--- src/rtl/hdlc_pkg.sv ---
// Shared HDLC definitions: transmit FSM states, framing constants and the
// CRC-16/X.25 single-bit update used by the FCS generator.
package hdlc_pkg;

  typedef enum logic [2:0] {
    IDLE       = 3'd0,
    START_FLAG = 3'd1,
    DATA       = 3'd2,
    FCS        = 3'd3,
    END_FLAG   = 3'd4,
    ABORT      = 3'd5
  } tx_state_t;

  localparam logic [7:0]  HDLC_FLAG  = 8'h7E;
  localparam logic [7:0]  HDLC_ABORT = 8'hFE;
  localparam logic [15:0] FCS_POLY   = 16'h8408;
  localparam logic [15:0] FCS_INIT   = 16'hFFFF;

  // Reflected CRC step: one line bit, LSB-first order
  function automatic logic [15:0] fcsStep(input logic [15:0] crc, input logic bitIn);
    logic fb;
    fb = crc[0] ^ bitIn;
    fcsStep = {1'b0, crc[15:1]} ^ (fb ? FCS_POLY : 16'h0000);
  endfunction

endpackage

--- src/rtl/hdlc_tx_fcs.sv ---
// Bit-serial CRC-16/X.25 generator; Fcs is the complemented register, ready
// to be sent low byte first.
module hdlc_tx_fcs
  import hdlc_pkg::*;
(
  input  logic        Clk,
  input  logic        Rst,
  input  logic        Init,
  input  logic        Enable,
  input  logic        DataBit,
  output logic [15:0] Fcs
);

  logic [15:0] crcR;

  // CRC register: Init has priority over a data bit
  always_ff @(posedge Clk or negedge Rst) begin
    if (!Rst) begin
      crcR <= FCS_INIT;
    end else if (Init) begin
      crcR <= FCS_INIT;
    end else if (Enable) begin
      crcR <= fcsStep(crcR, DataBit);
    end else begin
      crcR <= crcR;
    end
  end

  assign Fcs = ~crcR;

endmodule

--- src/rtl/hdlc_tx_frame_ctrl.sv ---
// HDLC transmit framer: flag, zero-stuffed payload and FCS, closing flag,
// abort sequence and idle ones. Every line-side output is a register.
module hdlc_tx_frame_ctrl
  import hdlc_pkg::*;
#(
  parameter int MAX_FRAME_BYTES = 126,
  parameter int ADDR_W          = 7
) (
  input  logic              Clk,
  input  logic              Rst,
  input  logic              Tx_Enable,
  input  logic              Tx_AbortFrame,
  input  logic [7:0]        Tx_FrameSize,
  output logic              Tx_RdBuff,
  output logic [ADDR_W-1:0] Tx_RdAddr,
  input  logic [7:0]        Tx_DataOutBuff,
  output logic              Tx,
  output logic              Tx_ValidFrame,
  output logic              Tx_AbortedTrans,
  output logic              Tx_Done,
  output logic              Tx_Busy
);

  localparam logic [7:0] MAX_SIZE = 8'(MAX_FRAME_BYTES);

  tx_state_t         stateR, stateN;
  logic [2:0]        bitCntR, bitCntN, onesR, onesN;
  logic [7:0]        byteCntR, byteCntN, sizeR, sizeN, shiftR, shiftN, nextByteR;
  logic              txR, txN, validR, validN, abortedR, abortedN, doneR, doneN;
  logic              rdBuffR, rdBuffN, rdPendR;
  logic [ADDR_W-1:0] rdAddrR, rdAddrN;
  logic              fcsInit, fcsEn, fcsBit, nextBit, sizeOk;
  logic [15:0]       fcsOut;

  hdlc_tx_fcs u_fcs (
    .Clk    (Clk),
    .Rst    (Rst),
    .Init   (fcsInit),
    .Enable (fcsEn),
    .DataBit(fcsBit),
    .Fcs    (fcsOut)
  );

  assign sizeOk = (Tx_FrameSize != 8'd0) && (Tx_FrameSize <= MAX_SIZE);

  // Next-state and next-output logic; shiftR rotates so bit [1] is the next line bit
  always_comb begin
    stateN = stateR;   bitCntN = bitCntR; byteCntN = byteCntR; sizeN = sizeR;
    shiftN = shiftR;   onesN = onesR;     txN = txR;           validN = validR;
    abortedN = abortedR; doneN = 1'b0;    rdBuffN = 1'b0;      rdAddrN = rdAddrR;
    fcsInit = 1'b0;    fcsEn = 1'b0;      fcsBit = 1'b0;       nextBit = 1'b0;
    case (stateR)
      IDLE: begin
        txN = 1'b1;
        if (Tx_Enable && sizeOk) begin
          stateN   = START_FLAG;
          sizeN    = Tx_FrameSize;
          abortedN = 1'b0;
          fcsInit  = 1'b1;
          rdBuffN  = 1'b1;
          rdAddrN  = {ADDR_W{1'b0}};
          validN   = 1'b1;
          bitCntN  = 3'd0;
          shiftN   = HDLC_FLAG;
          txN      = HDLC_FLAG[0];
        end else begin
          stateN = IDLE;
        end
      end
      START_FLAG, END_FLAG, ABORT: begin
        if (bitCntR != 3'd7) begin
          bitCntN = bitCntR + 3'd1;
          shiftN  = {shiftR[0], shiftR[7:1]};
          txN     = shiftR[1];
        end else if (stateR == START_FLAG) begin
          stateN   = DATA;
          bitCntN  = 3'd0;
          byteCntN = 8'd0;
          shiftN   = nextByteR;
          txN      = nextByteR[0];
          onesN    = {2'b00, nextByteR[0]};
          fcsEn    = 1'b1;
          fcsBit   = nextByteR[0];
          if (sizeR > 8'd1) begin
            rdBuffN = 1'b1;
            rdAddrN = ADDR_W'(8'd1);
          end else begin
            rdBuffN = 1'b0;
          end
        end else begin
          stateN = IDLE;
          txN    = 1'b1;
          validN = 1'b0;
          doneN  = (stateR == END_FLAG);
        end
      end
      DATA, FCS: begin
        if (onesR == 3'd5) begin
          // Inserted zero: bit stream and bit counter hold
          txN   = 1'b0;
          onesN = 3'd0;
        end else begin
          if (bitCntR != 3'd7) begin
            bitCntN = bitCntR + 3'd1;
            shiftN  = {shiftR[0], shiftR[7:1]};
            nextBit = shiftR[1];
            fcsEn   = (stateR == DATA);
          end else begin
            bitCntN = 3'd0;
            if (stateR == DATA) begin
              if (byteCntR == sizeR - 8'd1) begin
                stateN   = FCS;
                byteCntN = 8'd0;
                shiftN   = fcsOut[7:0];
              end else begin
                byteCntN = byteCntR + 8'd1;
                shiftN   = nextByteR;
                fcsEn    = 1'b1;
                if (byteCntR + 8'd2 < sizeR) begin
                  rdBuffN = 1'b1;
                  rdAddrN = ADDR_W'(byteCntR + 8'd2);
                end else begin
                  rdBuffN = 1'b0;
                end
              end
            end else if (byteCntR == 8'd0) begin
              byteCntN = 8'd1;
              shiftN   = fcsOut[15:8];
            end else begin
              stateN = END_FLAG;
              shiftN = HDLC_FLAG;
            end
            nextBit = shiftN[0];
          end
          txN    = nextBit;
          fcsBit = nextBit;
          onesN  = nextBit ? (onesR + 3'd1) : 3'd0;
        end
      end
      default: begin
        stateN = IDLE;
        txN    = 1'b1;
        validN = 1'b0;
      end
    endcase
    if (Tx_AbortFrame && (stateR inside {START_FLAG, DATA, FCS, END_FLAG})) begin
      stateN   = ABORT;
      bitCntN  = 3'd0;
      shiftN   = HDLC_ABORT;
      txN      = HDLC_ABORT[0];
      validN   = 1'b0;
      abortedN = 1'b1;
      rdBuffN  = 1'b0;
      doneN    = 1'b0;
      fcsEn    = 1'b0;
    end else begin
      abortedN = abortedN;
    end
  end

  // State and registered outputs
  always_ff @(posedge Clk or negedge Rst) begin
    if (!Rst) begin
      stateR <= IDLE;     bitCntR <= 3'd0;  byteCntR <= 8'd0; sizeR <= 8'd0;
      shiftR <= 8'hFF;    onesR <= 3'd0;    txR <= 1'b1;      validR <= 1'b0;
      abortedR <= 1'b0;   doneR <= 1'b0;    rdBuffR <= 1'b0;  rdAddrR <= {ADDR_W{1'b0}};
    end else begin
      stateR <= stateN;   bitCntR <= bitCntN; byteCntR <= byteCntN; sizeR <= sizeN;
      shiftR <= shiftN;   onesR <= onesN;     txR <= txN;           validR <= validN;
      abortedR <= abortedN; doneR <= doneN;   rdBuffR <= rdBuffN;   rdAddrR <= rdAddrN;
    end
  end

  // Capture buffer data the cycle after each read strobe
  always_ff @(posedge Clk or negedge Rst) begin
    if (!Rst) begin
      rdPendR   <= 1'b0;
      nextByteR <= 8'h00;
    end else begin
      rdPendR   <= rdBuffR;
      nextByteR <= rdPendR ? Tx_DataOutBuff : nextByteR;
    end
  end

  assign Tx              = txR;
  assign Tx_ValidFrame   = validR;
  assign Tx_AbortedTrans = abortedR;
  assign Tx_Done         = doneR;
  assign Tx_RdBuff       = rdBuffR;
  assign Tx_RdAddr       = rdAddrR;
  assign Tx_Busy         = (stateR != IDLE);

endmodule
--- config.mk ---
export PLATFORM = ihp-sg13g2
export DESIGN_NAME = hdlc_tx_frame_ctrl
export DESIGN_NICKNAME = d
export VERILOG_FILES = /design/src/rtl/hdlc_pkg.sv /design/src/rtl/hdlc_tx_fcs.sv /design/src/rtl/hdlc_tx_frame_ctrl.sv
export SDC_FILE = /design/constraint.sdc
export NUM_CORES = 1
export LEC_CHECK = 0
export BUFFER_PORTS_ARGS = -buffer_cell sg13g2_buf_2
export CAP_MARGIN = 20
export CORE_MARGIN = 20
export CORE_UTILIZATION = 62
export CTS_BUF_LIST = sg13g2_buf_8
export CTS_CLUSTER_SIZE = 4
export DETAILED_ROUTE_END_ITERATION = 10
export PLACE_DENSITY = 0.83
export SKIP_CTS_REPAIR_TIMING = 1
export SLEW_MARGIN = 20
export SYNTH_ARGS = -nofsm -noshare
export SYNTH_HDL_FRONTEND = slang
export SYNTH_SLANG_ARGS = --single-unit
--- constraint.sdc ---
create_clock -name Clk -period 2.9 [get_ports Clk]
set_input_delay 0.145 -clock Clk [delete_from_list [all_inputs] [get_ports Clk]]
set_output_delay 0.145 -clock Clk [all_outputs]
set_load 0.05 [all_outputs]
# After elaboration in Yosys (flattened, before gate mapping)
# Cells that the tools add are included.
word_totals:
  reg_bits: 70
  out_inout_bits: 13
  wordCells: 174
op_classes:
  eq_ne: 27
  muxes: 97
  bitwise_logic: 3
  order_cmp: 3
  reduce_logical: 24
  add_sub_neg: 5
op_table:
  columns: ["operator", "n"]
  rows:
  - ["two-way mux 8 bit", 16]
  - ["two-way mux 7 bit", 9]
  - ["two-way mux 3 bit", 17]
  - ["two-way mux 16 bit", 3]
  - ["two-way mux 1 bit", 40]
  - ["case mux 8 bit (3 select lines)", 1]
  - ["inequality test 3 bit (second input constant)", 7]
  - ["case mux 7 bit (3 select lines)", 1]
  - ["inequality test 2 bit (second input constant)", 10]
  - ["case mux 3 bit (3 select lines)", 2]
  - ["inverter 16 bit", 1]
  - ["case mux 8 bit (2 select lines)", 1]
  - ["XOR 15 x 16 -> 16 bit", 1]
  - ["inequality test 4 bit (second input constant)", 3]
  - ["AND reduction 10 bit", 1]
  - ["equality test 3 bit (second input constant)", 3]
  - ["case mux 1 bit (3 select lines)", 3]
  - ["adder 8 x 1 -> 8 bit (second input constant)", 1]
  - ["adder 8 x 2 -> 8 bit (second input constant)", 1]
  - ["equality test 8 bit", 1]
  - ["> comparator 8 x 1 -> 1 bit (second input constant)", 1]
  - ["<= comparator 8 x 7 -> 1 bit (second input constant)", 1]
  - ["zero test 8 bit", 1]
  - ["< comparator 8 bit", 1]
  - ["21 further kinds", 33]

# Longest topological paths before layout
# Gate-level depths: netlist of the first run.
depth:
  word_depth: 14
  depth_mapped: 12
  mapped_depth_nobuf: 8

# Modules after synthesis
# Synthesis of the first run repeated with hierarchy kept, for this count alone.
unflattened:
  hier_cells: 537
  hier_area_um2: 8088.3
by_module_without_submodules:
  columns: ["mod", "instances", "area_each_um2", "seq_area_each_um2", "cells_per_inst"]
  rows:
  - ["hdlc_tx_frame_ctrl", 1, 6830.9, 2645.4, 467]
  - ["hdlc_tx_fcs", 1, 1257.4, 783.8, 70]

# Worst setup path before layout of the first run
# No wires, ideal clock.
synth_timing:
  path_type: "register to register"
  start: "register stateR[1]"
  end: "register u_fcs.crcR[8]"
  setup_slack_ns: 1.078
  setup_time_ns: 0.117
  stages_incl_launch_ff: 13
  t_required_ns: 2.783
  arrival_time_ns: 1.704
  period_less_slack_ns: 1.822
  path_cell_list: "dfrbpq_1 -> buf_1 -> or2_1 -> buf_1 -> nand2b_1 -> nand3_1 -> buf_2 -> o21ai_1 -> buf_2 -> nor2_2 -> buf_8 -> mux2_1 -> and2_1"
synth_via:
  elab_chain_len: 7
synth_rtl:
  columns: ["item", "line_no", "text"]
  rows:
  - ["start: declaration", "hdlc_tx_frame_ctrl.sv:26", "tx_state_t stateR, stateN;"]
  - ["start signal: assignment", "hdlc_tx_frame_ctrl.sv:168", "stateR <= stateN; bitCntR <= bitCntN; byteCntR <= byteCntN; sizeR <= sizeN;"]
  - ["equality test 3 x 2 -> 1 bit", null, null]
  - ["two-way mux 1 bit", "hdlc_tx_frame_ctrl.sv:110", "if (stateR == DATA) begin"]
  - ["two-way mux 1 bit", "hdlc_tx_frame_ctrl.sv:103", "if (bitCntR != 3'd7) begin"]
  - ["two-way mux 1 bit", "hdlc_tx_frame_ctrl.sv:98", "if (onesR == 3'd5) begin"]
  - ["case mux 1 bit (2 select lines)", "hdlc_tx_frame_ctrl.sv:52", "case (stateR)"]
  - ["two-way mux 1 bit", "hdlc_tx_frame_ctrl.sv:146", "if (Tx_AbortFrame && (stateR inside {START_FLAG, DATA, FCS, END_FLAG})) begin"]
  - ["nonzero test 2 bit (no source line)", null, null]
  - ["end signal: assignment", "hdlc_tx_fcs.sv:23", "crcR <= fcsStep(crcR, DataBit);"]
  - ["end signal: assignment", "hdlc_tx_fcs.sv:25", "crcR <= crcR;"]
  - ["end: declaration", "hdlc_tx_fcs.sv:14", "logic [15:0] crcR;"]
# Parallel ways exist; a longest one is shown, timed or not.
# A chain may end at the register's enable or synchronous reset.

# Worst setup path after layout of the first run
layout_timing:
  start: "register sizeR[0]"
  end: "register u_fcs.crcR[0]"
layout_via:
  elab_chain_len: 9
layout_rtl:
  columns: ["item", "line_no", "text"]
  rows:
  - ["start: declaration", "hdlc_tx_frame_ctrl.sv:28", "logic [7:0] byteCntR, byteCntN, sizeR, sizeN, shiftR, shiftN, nextByteR;"]
  - ["start signal: assignment", "hdlc_tx_frame_ctrl.sv:168", null]
  - ["subtractor 8 x 1 -> 8 bit", "hdlc_tx_frame_ctrl.sv:111", "if (byteCntR == sizeR - 8'd1) begin"]
  - ["equality test 8 bit", "hdlc_tx_frame_ctrl.sv:111", null]
  - ["two-way mux 1 bit", "hdlc_tx_frame_ctrl.sv:111", null]
  - ["two-way mux 1 bit", "hdlc_tx_frame_ctrl.sv:110", null]
  - ["two-way mux 1 bit", "hdlc_tx_frame_ctrl.sv:103", null]
  - ["two-way mux 1 bit", "hdlc_tx_frame_ctrl.sv:98", null]
  - ["case mux 1 bit (2 select lines)", "hdlc_tx_frame_ctrl.sv:52", null]
  - ["two-way mux 1 bit", "hdlc_tx_frame_ctrl.sv:146", null]
  - ["nonzero test 2 bit (no source line)", null, null]
# Every way passes these cells.

==> results.cfg, run 1 <==
[status]
run_status = complete, but fails checks
failed_checks = max-fanout violations

[grt]
globalRoute.totalOverflow = 0
grt_antenna_before_repair = 0
grt_max_degree = 17
grt_pass1_vias = 4160
track_usage_pct = 9.12
global_route_wire_length_before_repair_um = 25600

[floorplan]
tap_cell_count = 0
boundaryPins = 33
floorplan_die_height_um = 157
die_width_um = 157
core.rowCount = 30
placeableCoreArea_mm2 = 0.0132
floorplan.initialDensity_pct = 63.9
dieArea_mm2 = 0.0245

[layout]
fin_nets = 647
area_delta_synth_final_pct = 7.43
antenna-diode-count = 0
finalInstanceArea_mm2 = 0.00905
post_route_cells_drive_above_1_share_pct = 8.66
non_filler_instances = 635

[run]
max_capacitance_violation_count = 0

[sta]
finalWorstSetupSlack_ns = 0.827
skew_ns = 0.00425
finalSetupViolations = 0
drv_fanout = 1
worst_pin_slew_ns = 0.450
hold_violations = 0
fin_setup_tns_ns = 0
layout_worst_path_cycle_share_pct = 71.5
highest_clock_rate_mhz = 482
max_slew_margin_pct = 82.1
period_needed_ns = 2.07
rsz_0062_raised_after_global_routing = false
hold_ws_ns = 0.0796
drv_slew = 0

[setup_path]
critPathCaptureType = register
crit_required_ns = 3.02
crit-reg2reg-launch = sizeR[0]
worstSetupPathType = register to register
critical_path.startpoint = sizeR[0]
critPathMaxFanout = 8
cp_data_arrival_time_ns = 2.19
timing.critical_path.from_type = register

[power_and_ir_drop]
worst_ir_drop_vdd_mv = 12.4
total_leakage_power_nw = 303
power_density_mw_per_mm2 = 460

[synthesis]
synth_compound_gate_area_share_pct = 17.6
postSynthRegisterBits = 70
synthDistinctLibCells = 32
post_synth_and_or_nand_nor_area_fraction_pct = 26.7
net_count_synth = 602
synthesis.instances = 582
synthXorXnorAreaFrac_pct = 3.10
mux_contribution_to_synthesized_area_pct = 4.74
synth_area_per_cell_um2 = 14.5
main_combinational_cell_family_by_area_after_synthesis = simple AND/OR/NAND/NOR gates
ys.warnings.count = 1
most_frequently_used_flop_master_after_synthesis = sg13g2_dfrbpq_1
seq_area_frac_synth_pct = 40.7
post_synth_instance_area_mm2 = 0.00842

[cts]
clkTransAtPathRegs_ns = 0.03
cts_buffer_depth = 2
clkLatencyLatePin_ns = 0.23
cts_tree = done
ctsHtreeMaxLevel = 4
cts_sinks = 70
cts_inserted_buffers = 17
clock_root_buffer = sg13g2_buf_8

[detailed_routing]
detail_route.first_pass.iterations = 4
ant_nets = 0
dr_total_vias = 4434
drcViolationCount = 0
drt_wl_total_um = 16000
avgViaCountPerCell = 6.98
drt_first_iter_violations = 381
wl_per_cell_um = 25.1

[place]
detailed_place.area_mm2 = 0.00859
placed_cells = 608
portBuffers = 32
dp_slack_ns = 0.868
dpl.hpwl_um = 12200
place.gp.congestion = 0.510

[hold_path]
min-delay-start = Tx_DataOutBuff[6]
min_path_type = input port to register
## routing by layer
metal   GRT usage, %  wire length (µm)
Metal5             0                40
Metal4         0.171              1040
Metal3          14.8              7350
Metal2          22.4              7520
## cell families after synthesis
logic type,count (synthesis)
mux,22
compound gates,149
buf+inv,79
xor+xnor,18
flops,70
simple gates,244
## cell usage in the layout (no fill, tap or decap), drive strengths merged
cell type	n
buf	96
o21ai	71
dfrbpq	70
nand2	63
a21oi	40
nor2	39
inv	36
and2	25
nand3	23
mux2	22
nor3	20
a22oi	15
xnor2	14
or2	13
a21o	13
and4	11
nor4	11
a221oi	10
nand2b	9
or3	8
and3	6
nand4	5
or4	4
xor2	4
nor2b	4
nand3b	3
## power breakdown
part           switching, mW  internal, mW
clock network          0.281         0.436
registers              0.204          1.78
logic                  0.901         0.558
total                   1.39          2.78
## cell type report
cell class / count / area [µm²]
clock buffers: 17 / 401
fillers: 663 / 4130
inverters: 26 / 142
clock inverters: 10 / 54.4
flip-flops and latches: 70 / 3430
repair buffers: 79 / 631
multi-input cells: 433 / 4390
## synth_stat cells, types with 8 or more instances
library cell | instances | area, µm²
sg13g2_nand2b_1 | 9 | 81.6
sg13g2_buf_1 | 38 | 276
sg13g2_xnor2_1 | 14 | 203
sg13g2_nand3_1 | 23 | 209
sg13g2_dfrbpq_1 | 70 | 3430
sg13g2_inv_1 | 26 | 142
sg13g2_a221oi_1 | 10 | 145
sg13g2_nor2_1 | 37 | 269
sg13g2_o21ai_1 | 71 | 644
sg13g2_a21o_1 | 13 | 165
sg13g2_nor3_1 | 19 | 172
sg13g2_or2_1 | 13 | 118
sg13g2_mux2_1 | 22 | 399
sg13g2_a22oi_1 | 15 | 163
sg13g2_or3_1 | 8 | 102
sg13g2_and4_1 | 11 | 160
sg13g2_nor4_1 | 8 | 87.1
sg13g2_a21oi_1 | 40 | 363
sg13g2_and2_1 | 25 | 227
sg13g2_buf_2 | 11 | 99.8
sg13g2_nand2_1 | 63 | 457
## worst paths after layout
kind,slack (ns),cells past startpoint,endpoint
worst min-delay path,0.08,3,nextByteR[6]
max in group asynchronous,2.03,4,Tx_RdAddr[3]
worst min register to register,0.24,0,rdPendR
min in group asynchronous,0.15,1,u_fcs.crcR[2]
worst max-delay path,0.83,11,u_fcs.crcR[0]
worst max register to register,0.83,11,u_fcs.crcR[0]
## state kept, by name, summed over array words and instances, names as in the netlist
| register | cells |
|---|---|
| u_fcs.crcR | 16 |
| byteCntR | 8 |
| nextByteR | 8 |
| shiftR | 8 |
| sizeR | 8 |
| Tx_RdAddr | 7 |
| bitCntR | 3 |
| onesR | 3 |
| stateR | 3 |
| Tx | 1 |
| Tx_AbortedTrans | 1 |
| Tx_Done | 1 |
| Tx_RdBuff | 1 |
| Tx_ValidFrame | 1 |
| rdPendR | 1 |
## critical path, cell delays in order, from the launching register on
cell and delay, ns:
sg13g2_dfrbpq_1 0.19, sg13g2_buf_1 0.13, sg13g2_or4_1 0.27, sg13g2_xnor2_1 0.11, sg13g2_a221oi_1 0.19, sg13g2_or3_1 0.19, sg13g2_nor4_2 0.07, sg13g2_nor2_2 0.14
sg13g2_buf_1 0.21, sg13g2_buf_1 0.20, sg13g2_mux2_1 0.20, sg13g2_and2_1 0.07
## through the flow
step                power [mW]  util [%]
finish                    4.16      68.7
floorplan                 3.10         -
global route              4.38      68.7
global placement          3.36      65.2
CTS                       4.15      68.7
detailed placement        3.42      65.2
Note: power is estimated with default switching activity, not from simulation.
==> inputs of run 2 (changes only) <==
Settings changed: CORE_UTILIZATION 62 to 56, PLACE_DENSITY 0.83 to 0.79.
Clock period 2.9 ns to 1.8 ns, I/O delays scaled along.
==> results.cfg, run 2 (synthesis gave the netlist of run 1 again) <==
[run]
max_capacitance_violation_count = 0

[floorplan]
tap_cell_count = 0
floorplan.initialDensity_pct = 58.7
die_width_um = 163
floorplan_die_height_um = 163
boundaryPins = 33
core.rowCount = 31
placeableCoreArea_mm2 = 0.0143
dieArea_mm2 = 0.0264

[cts]
clkTransAtPathRegs_ns = 0.03
cts_tree = done
clkLatencyLatePin_ns = 0.22
clock_root_buffer = sg13g2_buf_8
cts_sinks = 70
ctsHtreeMaxLevel = 4
cts_buffer_depth = 2
cts_inserted_buffers = 17

[sta]
hold_violations = 0
highest_clock_rate_mhz = 571
layout_worst_path_cycle_share_pct = 97.4
fin_setup_tns_ns = 0
worst_pin_slew_ns = 0.310
max_slew_margin_pct = 87.6
finalSetupViolations = 0
period_needed_ns = 1.75
rsz_0062_raised_after_global_routing = true
skew_ns = 0.00361
drv_fanout = 1
finalWorstSetupSlack_ns = 0.0477
drv_slew = 0

[detailed_routing]
avgViaCountPerCell = 6.72
drt_first_iter_violations = 297
drt_wl_total_um = 16900
detail_route.first_pass.iterations = 5
ant_nets = 0
wl_per_cell_um = 24.7
dr_total_vias = 4589
drcViolationCount = 0

[place]
place.gp.congestion = 0.495
dp_slack_ns = 0.0108
placed_cells = 640
portBuffers = 32
dpl.hpwl_um = 13000

[grt]
grt_pass1_vias = 4420
globalRoute.totalOverflow = 0
grt_max_degree = 17
track_usage_pct = 8.86
global_route_wire_length_before_repair_um = 27200
grt_antenna_before_repair = 0

[setup_path]
critPathMaxFanout = 8
regToRegSetupSlack_ns = 0.05
cp_data_arrival_time_ns = 1.86
critPathCaptureType = register
timing.critical_path.from_type = register
regToRegEndpoint = onesR[2]
rr_worst_depth = 10
crit-reg2reg-launch = sizeR[1]
worstSetupPathType = register to register
crit_required_ns = 1.91

[status]
run_status = complete, but fails checks
failed_checks = max-fanout violations

[layout]
non_filler_instances = 683
fin_nets = 695
registers.top_by_ff_count = u_fcs.crcR
antenna-diode-count = 0
area_delta_synth_final_pct = 12.5
final_cell_mix = 78 x sg13g2_buf_1, 71 x sg13g2_o21ai_1, 66 x sg13g2_dfrbpq_1
commonest_non_fill_non_tap_cell_in_the_layout = sg13g2_buf_1
largest_register_ff_count = 16
post_route_cells_drive_above_1_share_pct = 12.0

[power_and_ir_drop]
total_leakage_power_nw = 361
power_density_mw_per_mm2 = 731
worst_ir_drop_vdd_mv = 14.4

[hold_path]
worst_hold_path.endpoint = nextByteR[3]
min_path_type = input port to register
min-delay-start = Tx_DataOutBuff[3]
min_delay_path_depth = 3
-- run 2: changes by cell type in the layout (fill, tap and decap cells not counted), moves of 2 or more --
cell	change
sg13g2_buf_1	+31
sg13g2_buf_2	+15
sg13g2_buf_4	+2
sg13g2_dfrbpq_1	-4
sg13g2_dfrbpq_2	+4
sg13g2_nand2_1	-2
sg13g2_nand2_2	+2
-- run 2: through the flow --
stage	area (µm²)	hold slack, ns	util (%)	power [mW]
2_1_floorplan	8430	0.186	-	5.00
3_3_place_gp	8830	0.200	61.6	5.55
3_5_place_dp	8830	0.203	61.6	5.66
4_1_cts	9290	0.0179	64.8	6.81
5_1_grt	9470	0.0230	66.0	7.30
6_report	9470	0.0313	66.0	6.93
-- run 2: critical path: stages (launching register included) --
cell	delay, ns
sg13g2_dfrbpq_1	0.20
sg13g2_buf_2	0.13
sg13g2_buf_1	0.10
sg13g2_nor4_2	0.16
sg13g2_o21ai_1	0.14
sg13g2_and2_1	0.14
sg13g2_a221oi_1	0.25
sg13g2_buf_1	0.13
sg13g2_a21o_1	0.16
sg13g2_o21ai_1	0.09
sg13g2_a21o_1	0.13
-- run 2: worst max path at each step --
stage | from | end | slack [ns]
after floorplan | stateR[1] | u_fcs.crcR[8] | 0.02
final | sizeR[1] | onesR[2] | 0.05
after global routing | sizeR[1] | u_fcs.crcR[15] | -0.03
after CTS | sizeR[2] | Tx_RdAddr[4] | -0.001
after detailed placement | sizeR[2] | Tx_RdAddr[4] | 0.01
after global placement | sizeR[2] | Tx_RdAddr[1] | 0.10
-- run 2: routing by layer --
layer	global-route usage [%]	wire (µm)	vias to the layer above
Metal1	-	-	2279
Metal2	21.9	8180	2088
Metal3	14.1	7590	218
Metal4	0.347	1090	4
Metal5	0	35	-
-- run 2: area by class of cell --
type	count	area (µm²)
clock buffer	17	401
clock inverter	10	54.4
fill	705	4870
inverter	26	142
multi-input combinational	433	4420
sequential	70	3440
timing repair buffer	127	1020
-- run 2: power by group --
| part | switching [mW] | internal (mW) |
|---|---|---|
| Clock | 0.439 | 0.703 |
| Sequential | 0.344 | 2.89 |
| Combinational | 1.53 | 1.03 |
==> inputs of run 3 (changes only) <==
Settings changed: CORE_UTILIZATION 56 to 62, PLACE_DENSITY 0.79 to 0.83, REMOVE_ABC_BUFFERS from default to 1.
Clock period 1.8 ns to 2.2 ns, I/O delays scaled along.
==> results.cfg, run 3 (synthesis gave the netlist of run 1 again) <==
[layout]
commonest_non_fill_non_tap_cell_in_the_layout = sg13g2_o21ai_1
non_filler_instances = 637
final_cell_mix = 71 x sg13g2_o21ai_1, 70 x sg13g2_dfrbpq_1, 63 x sg13g2_nand2_1
n_fill_cell = 625
post_route_cells_drive_above_1_share_pct = 9.11
antenna-diode-count = 0
registers.top_by_ff_count = u_fcs.crcR
finalInstanceArea_mm2 = 0.00907
largest_register_ff_count = 16
fin_nets = 649
area_delta_synth_final_pct = 7.67

[sta]
drv_fanout = 1
skew_ns = 0.00427
max_slew_margin_pct = 82.3
layout_worst_path_cycle_share_pct = 91.6
worst_pin_slew_ns = 0.443
finalSetupViolations = 0
rsz_0062_raised_after_global_routing = false
fin_setup_tns_ns = 0
drv_slew = 0
hold_violations = 0
period_needed_ns = 2.01
highest_clock_rate_mhz = 496

[floorplan]
core.rowCount = 30
boundaryPins = 33
placeableCoreArea_mm2 = 0.0132
floorplan.initialDensity_pct = 63.9
floorplan_die_height_um = 157
dieArea_mm2 = 0.0245
die_width_um = 157
tap_cell_count = 0

[setup_path]
critPathMaxFanout = 8
regToRegEndpoint = u_fcs.crcR[3]
regToRegSetupSlack_ns = 0.19
cp_data_arrival_time_ns = 2.11
critPathCaptureType = register
rr_worst_depth = 9
crit-reg2reg-launch = sizeR[2]
crit_required_ns = 2.30
worstSetupPathType = register to register
timing.critical_path.from_type = register

[cts]
cts_tree = done
clkTransAtPathRegs_ns = 0.03
cts_buffer_depth = 2
cts_inserted_buffers = 17
ctsHtreeMaxLevel = 4
clkLatencyLatePin_ns = 0.23
cts_sinks = 70
clock_root_buffer = sg13g2_buf_8

[status]
run_status = complete, but fails checks
failed_checks = max-fanout violations

[power_and_ir_drop]
power_density_mw_per_mm2 = 608
worst_ir_drop_vdd_mv = 16.2
total_leakage_power_nw = 309

[place]
dpl.hpwl_um = 12100
detailed_place.area_mm2 = 0.00861
portBuffers = 32
place.gp.congestion = 0.479
placed_cells = 610

[detailed_routing]
ant_nets = 0
drt_first_iter_violations = 307
drt_metal2_wl_um = 7960
wl_metal4_um = 837
drt_wl_total_um = 16000
wl_per_cell_um = 25.1
avgViaCountPerCell = 6.81
dr_total_vias = 4337
metal3_wirelength_um = 7160
detail_route.first_pass.iterations = 5
drcViolationCount = 0

[hold_path]
min-delay-start = Tx_DataOutBuff[5]
worst_hold_path.endpoint = nextByteR[5]
min_path_type = input port to register
min_delay_path_depth = 3

[grt]
track_usage_pct = 9.09
grt_antenna_before_repair = 0
grt_max_degree = 17
grt_pass1_vias = 4193
global_route_wire_length_before_repair_um = 25800
globalRoute.totalOverflow = 0

[run]
max_capacitance_violation_count = 0
run 3: cell count changes in the layout (fill, tap and decap cells not counted), sizes merged:
cell  change
buf      -46
run 3: worst max-delay path by stage:
stage          slack [ns]  cells after the start      start             end
2_1_floorplan         0.1                      7  stateR[1]   u_fcs.crcR[0]
3_3_place_gp         0.32                      9   sizeR[2]   u_fcs.crcR[3]
3_5_place_dp         0.26                      9   sizeR[2]  u_fcs.crcR[10]
4_1_cts              0.24                      9   sizeR[2]   u_fcs.crcR[3]
5_1_grt              0.06                      9   sizeR[2]   u_fcs.crcR[3]
6_report             0.19                      9   sizeR[2]   u_fcs.crcR[3]
run 3: per-stage QoR:
stage	utilization, %	hold WS, ns	total power, mW	worst slack [ns]
floorplan	-	0.171	3.95	0.0964
global placement	65.4	0.214	4.48	0.323
detailed placement	65.4	0.216	4.54	0.258
CTS	68.8	0.0415	5.50	0.241
global route	68.8	0.0469	5.81	0.0623
finish	68.8	0.0519	5.52	0.185
run 3: layer usage:
layer / up-vias / global-route usage (%) / part of all wire (%)
Metal1: 2186 / - / -
Metal2: 1976 / 22.7 / 50
Metal3: 172 / 14.6 / 45
Metal4: 3 / 0 / 5.2
Metal5: - / 0 / 0.11
run 3: where the power goes:
group / internal, mW / switching, mW
Clock: 0.575 / 0.371
Sequential: 2.36 / 0.272
Combinational: 0.747 / 1.20
run 3: layout make-up:
class / instances / area [µm²] / area share, %
multi-input cells: 433 / 4390 / 48.4
flip-flops and latches: 70 / 3430 / 37.8
repair buffers: 81 / 651 / 7.18
clock buffers: 17 / 401 / 4.42
inverters: 26 / 142 / 1.56
clock inverters: 10 / 54.4 / 0.600
run 3: critical path, cell delays in order, from the launching register on:
cell and delay [ns]:
sg13g2_dfrbpq_1 0.18, sg13g2_buf_1 0.16, sg13g2_or4_1 0.29, sg13g2_nor4_2 0.13, sg13g2_o21ai_1 0.14, sg13g2_and2_1 0.13, sg13g2_a221oi_1 0.24, sg13g2_a21oi_1 0.29
sg13g2_a221oi_1 0.20, sg13g2_nand4_1 0.12
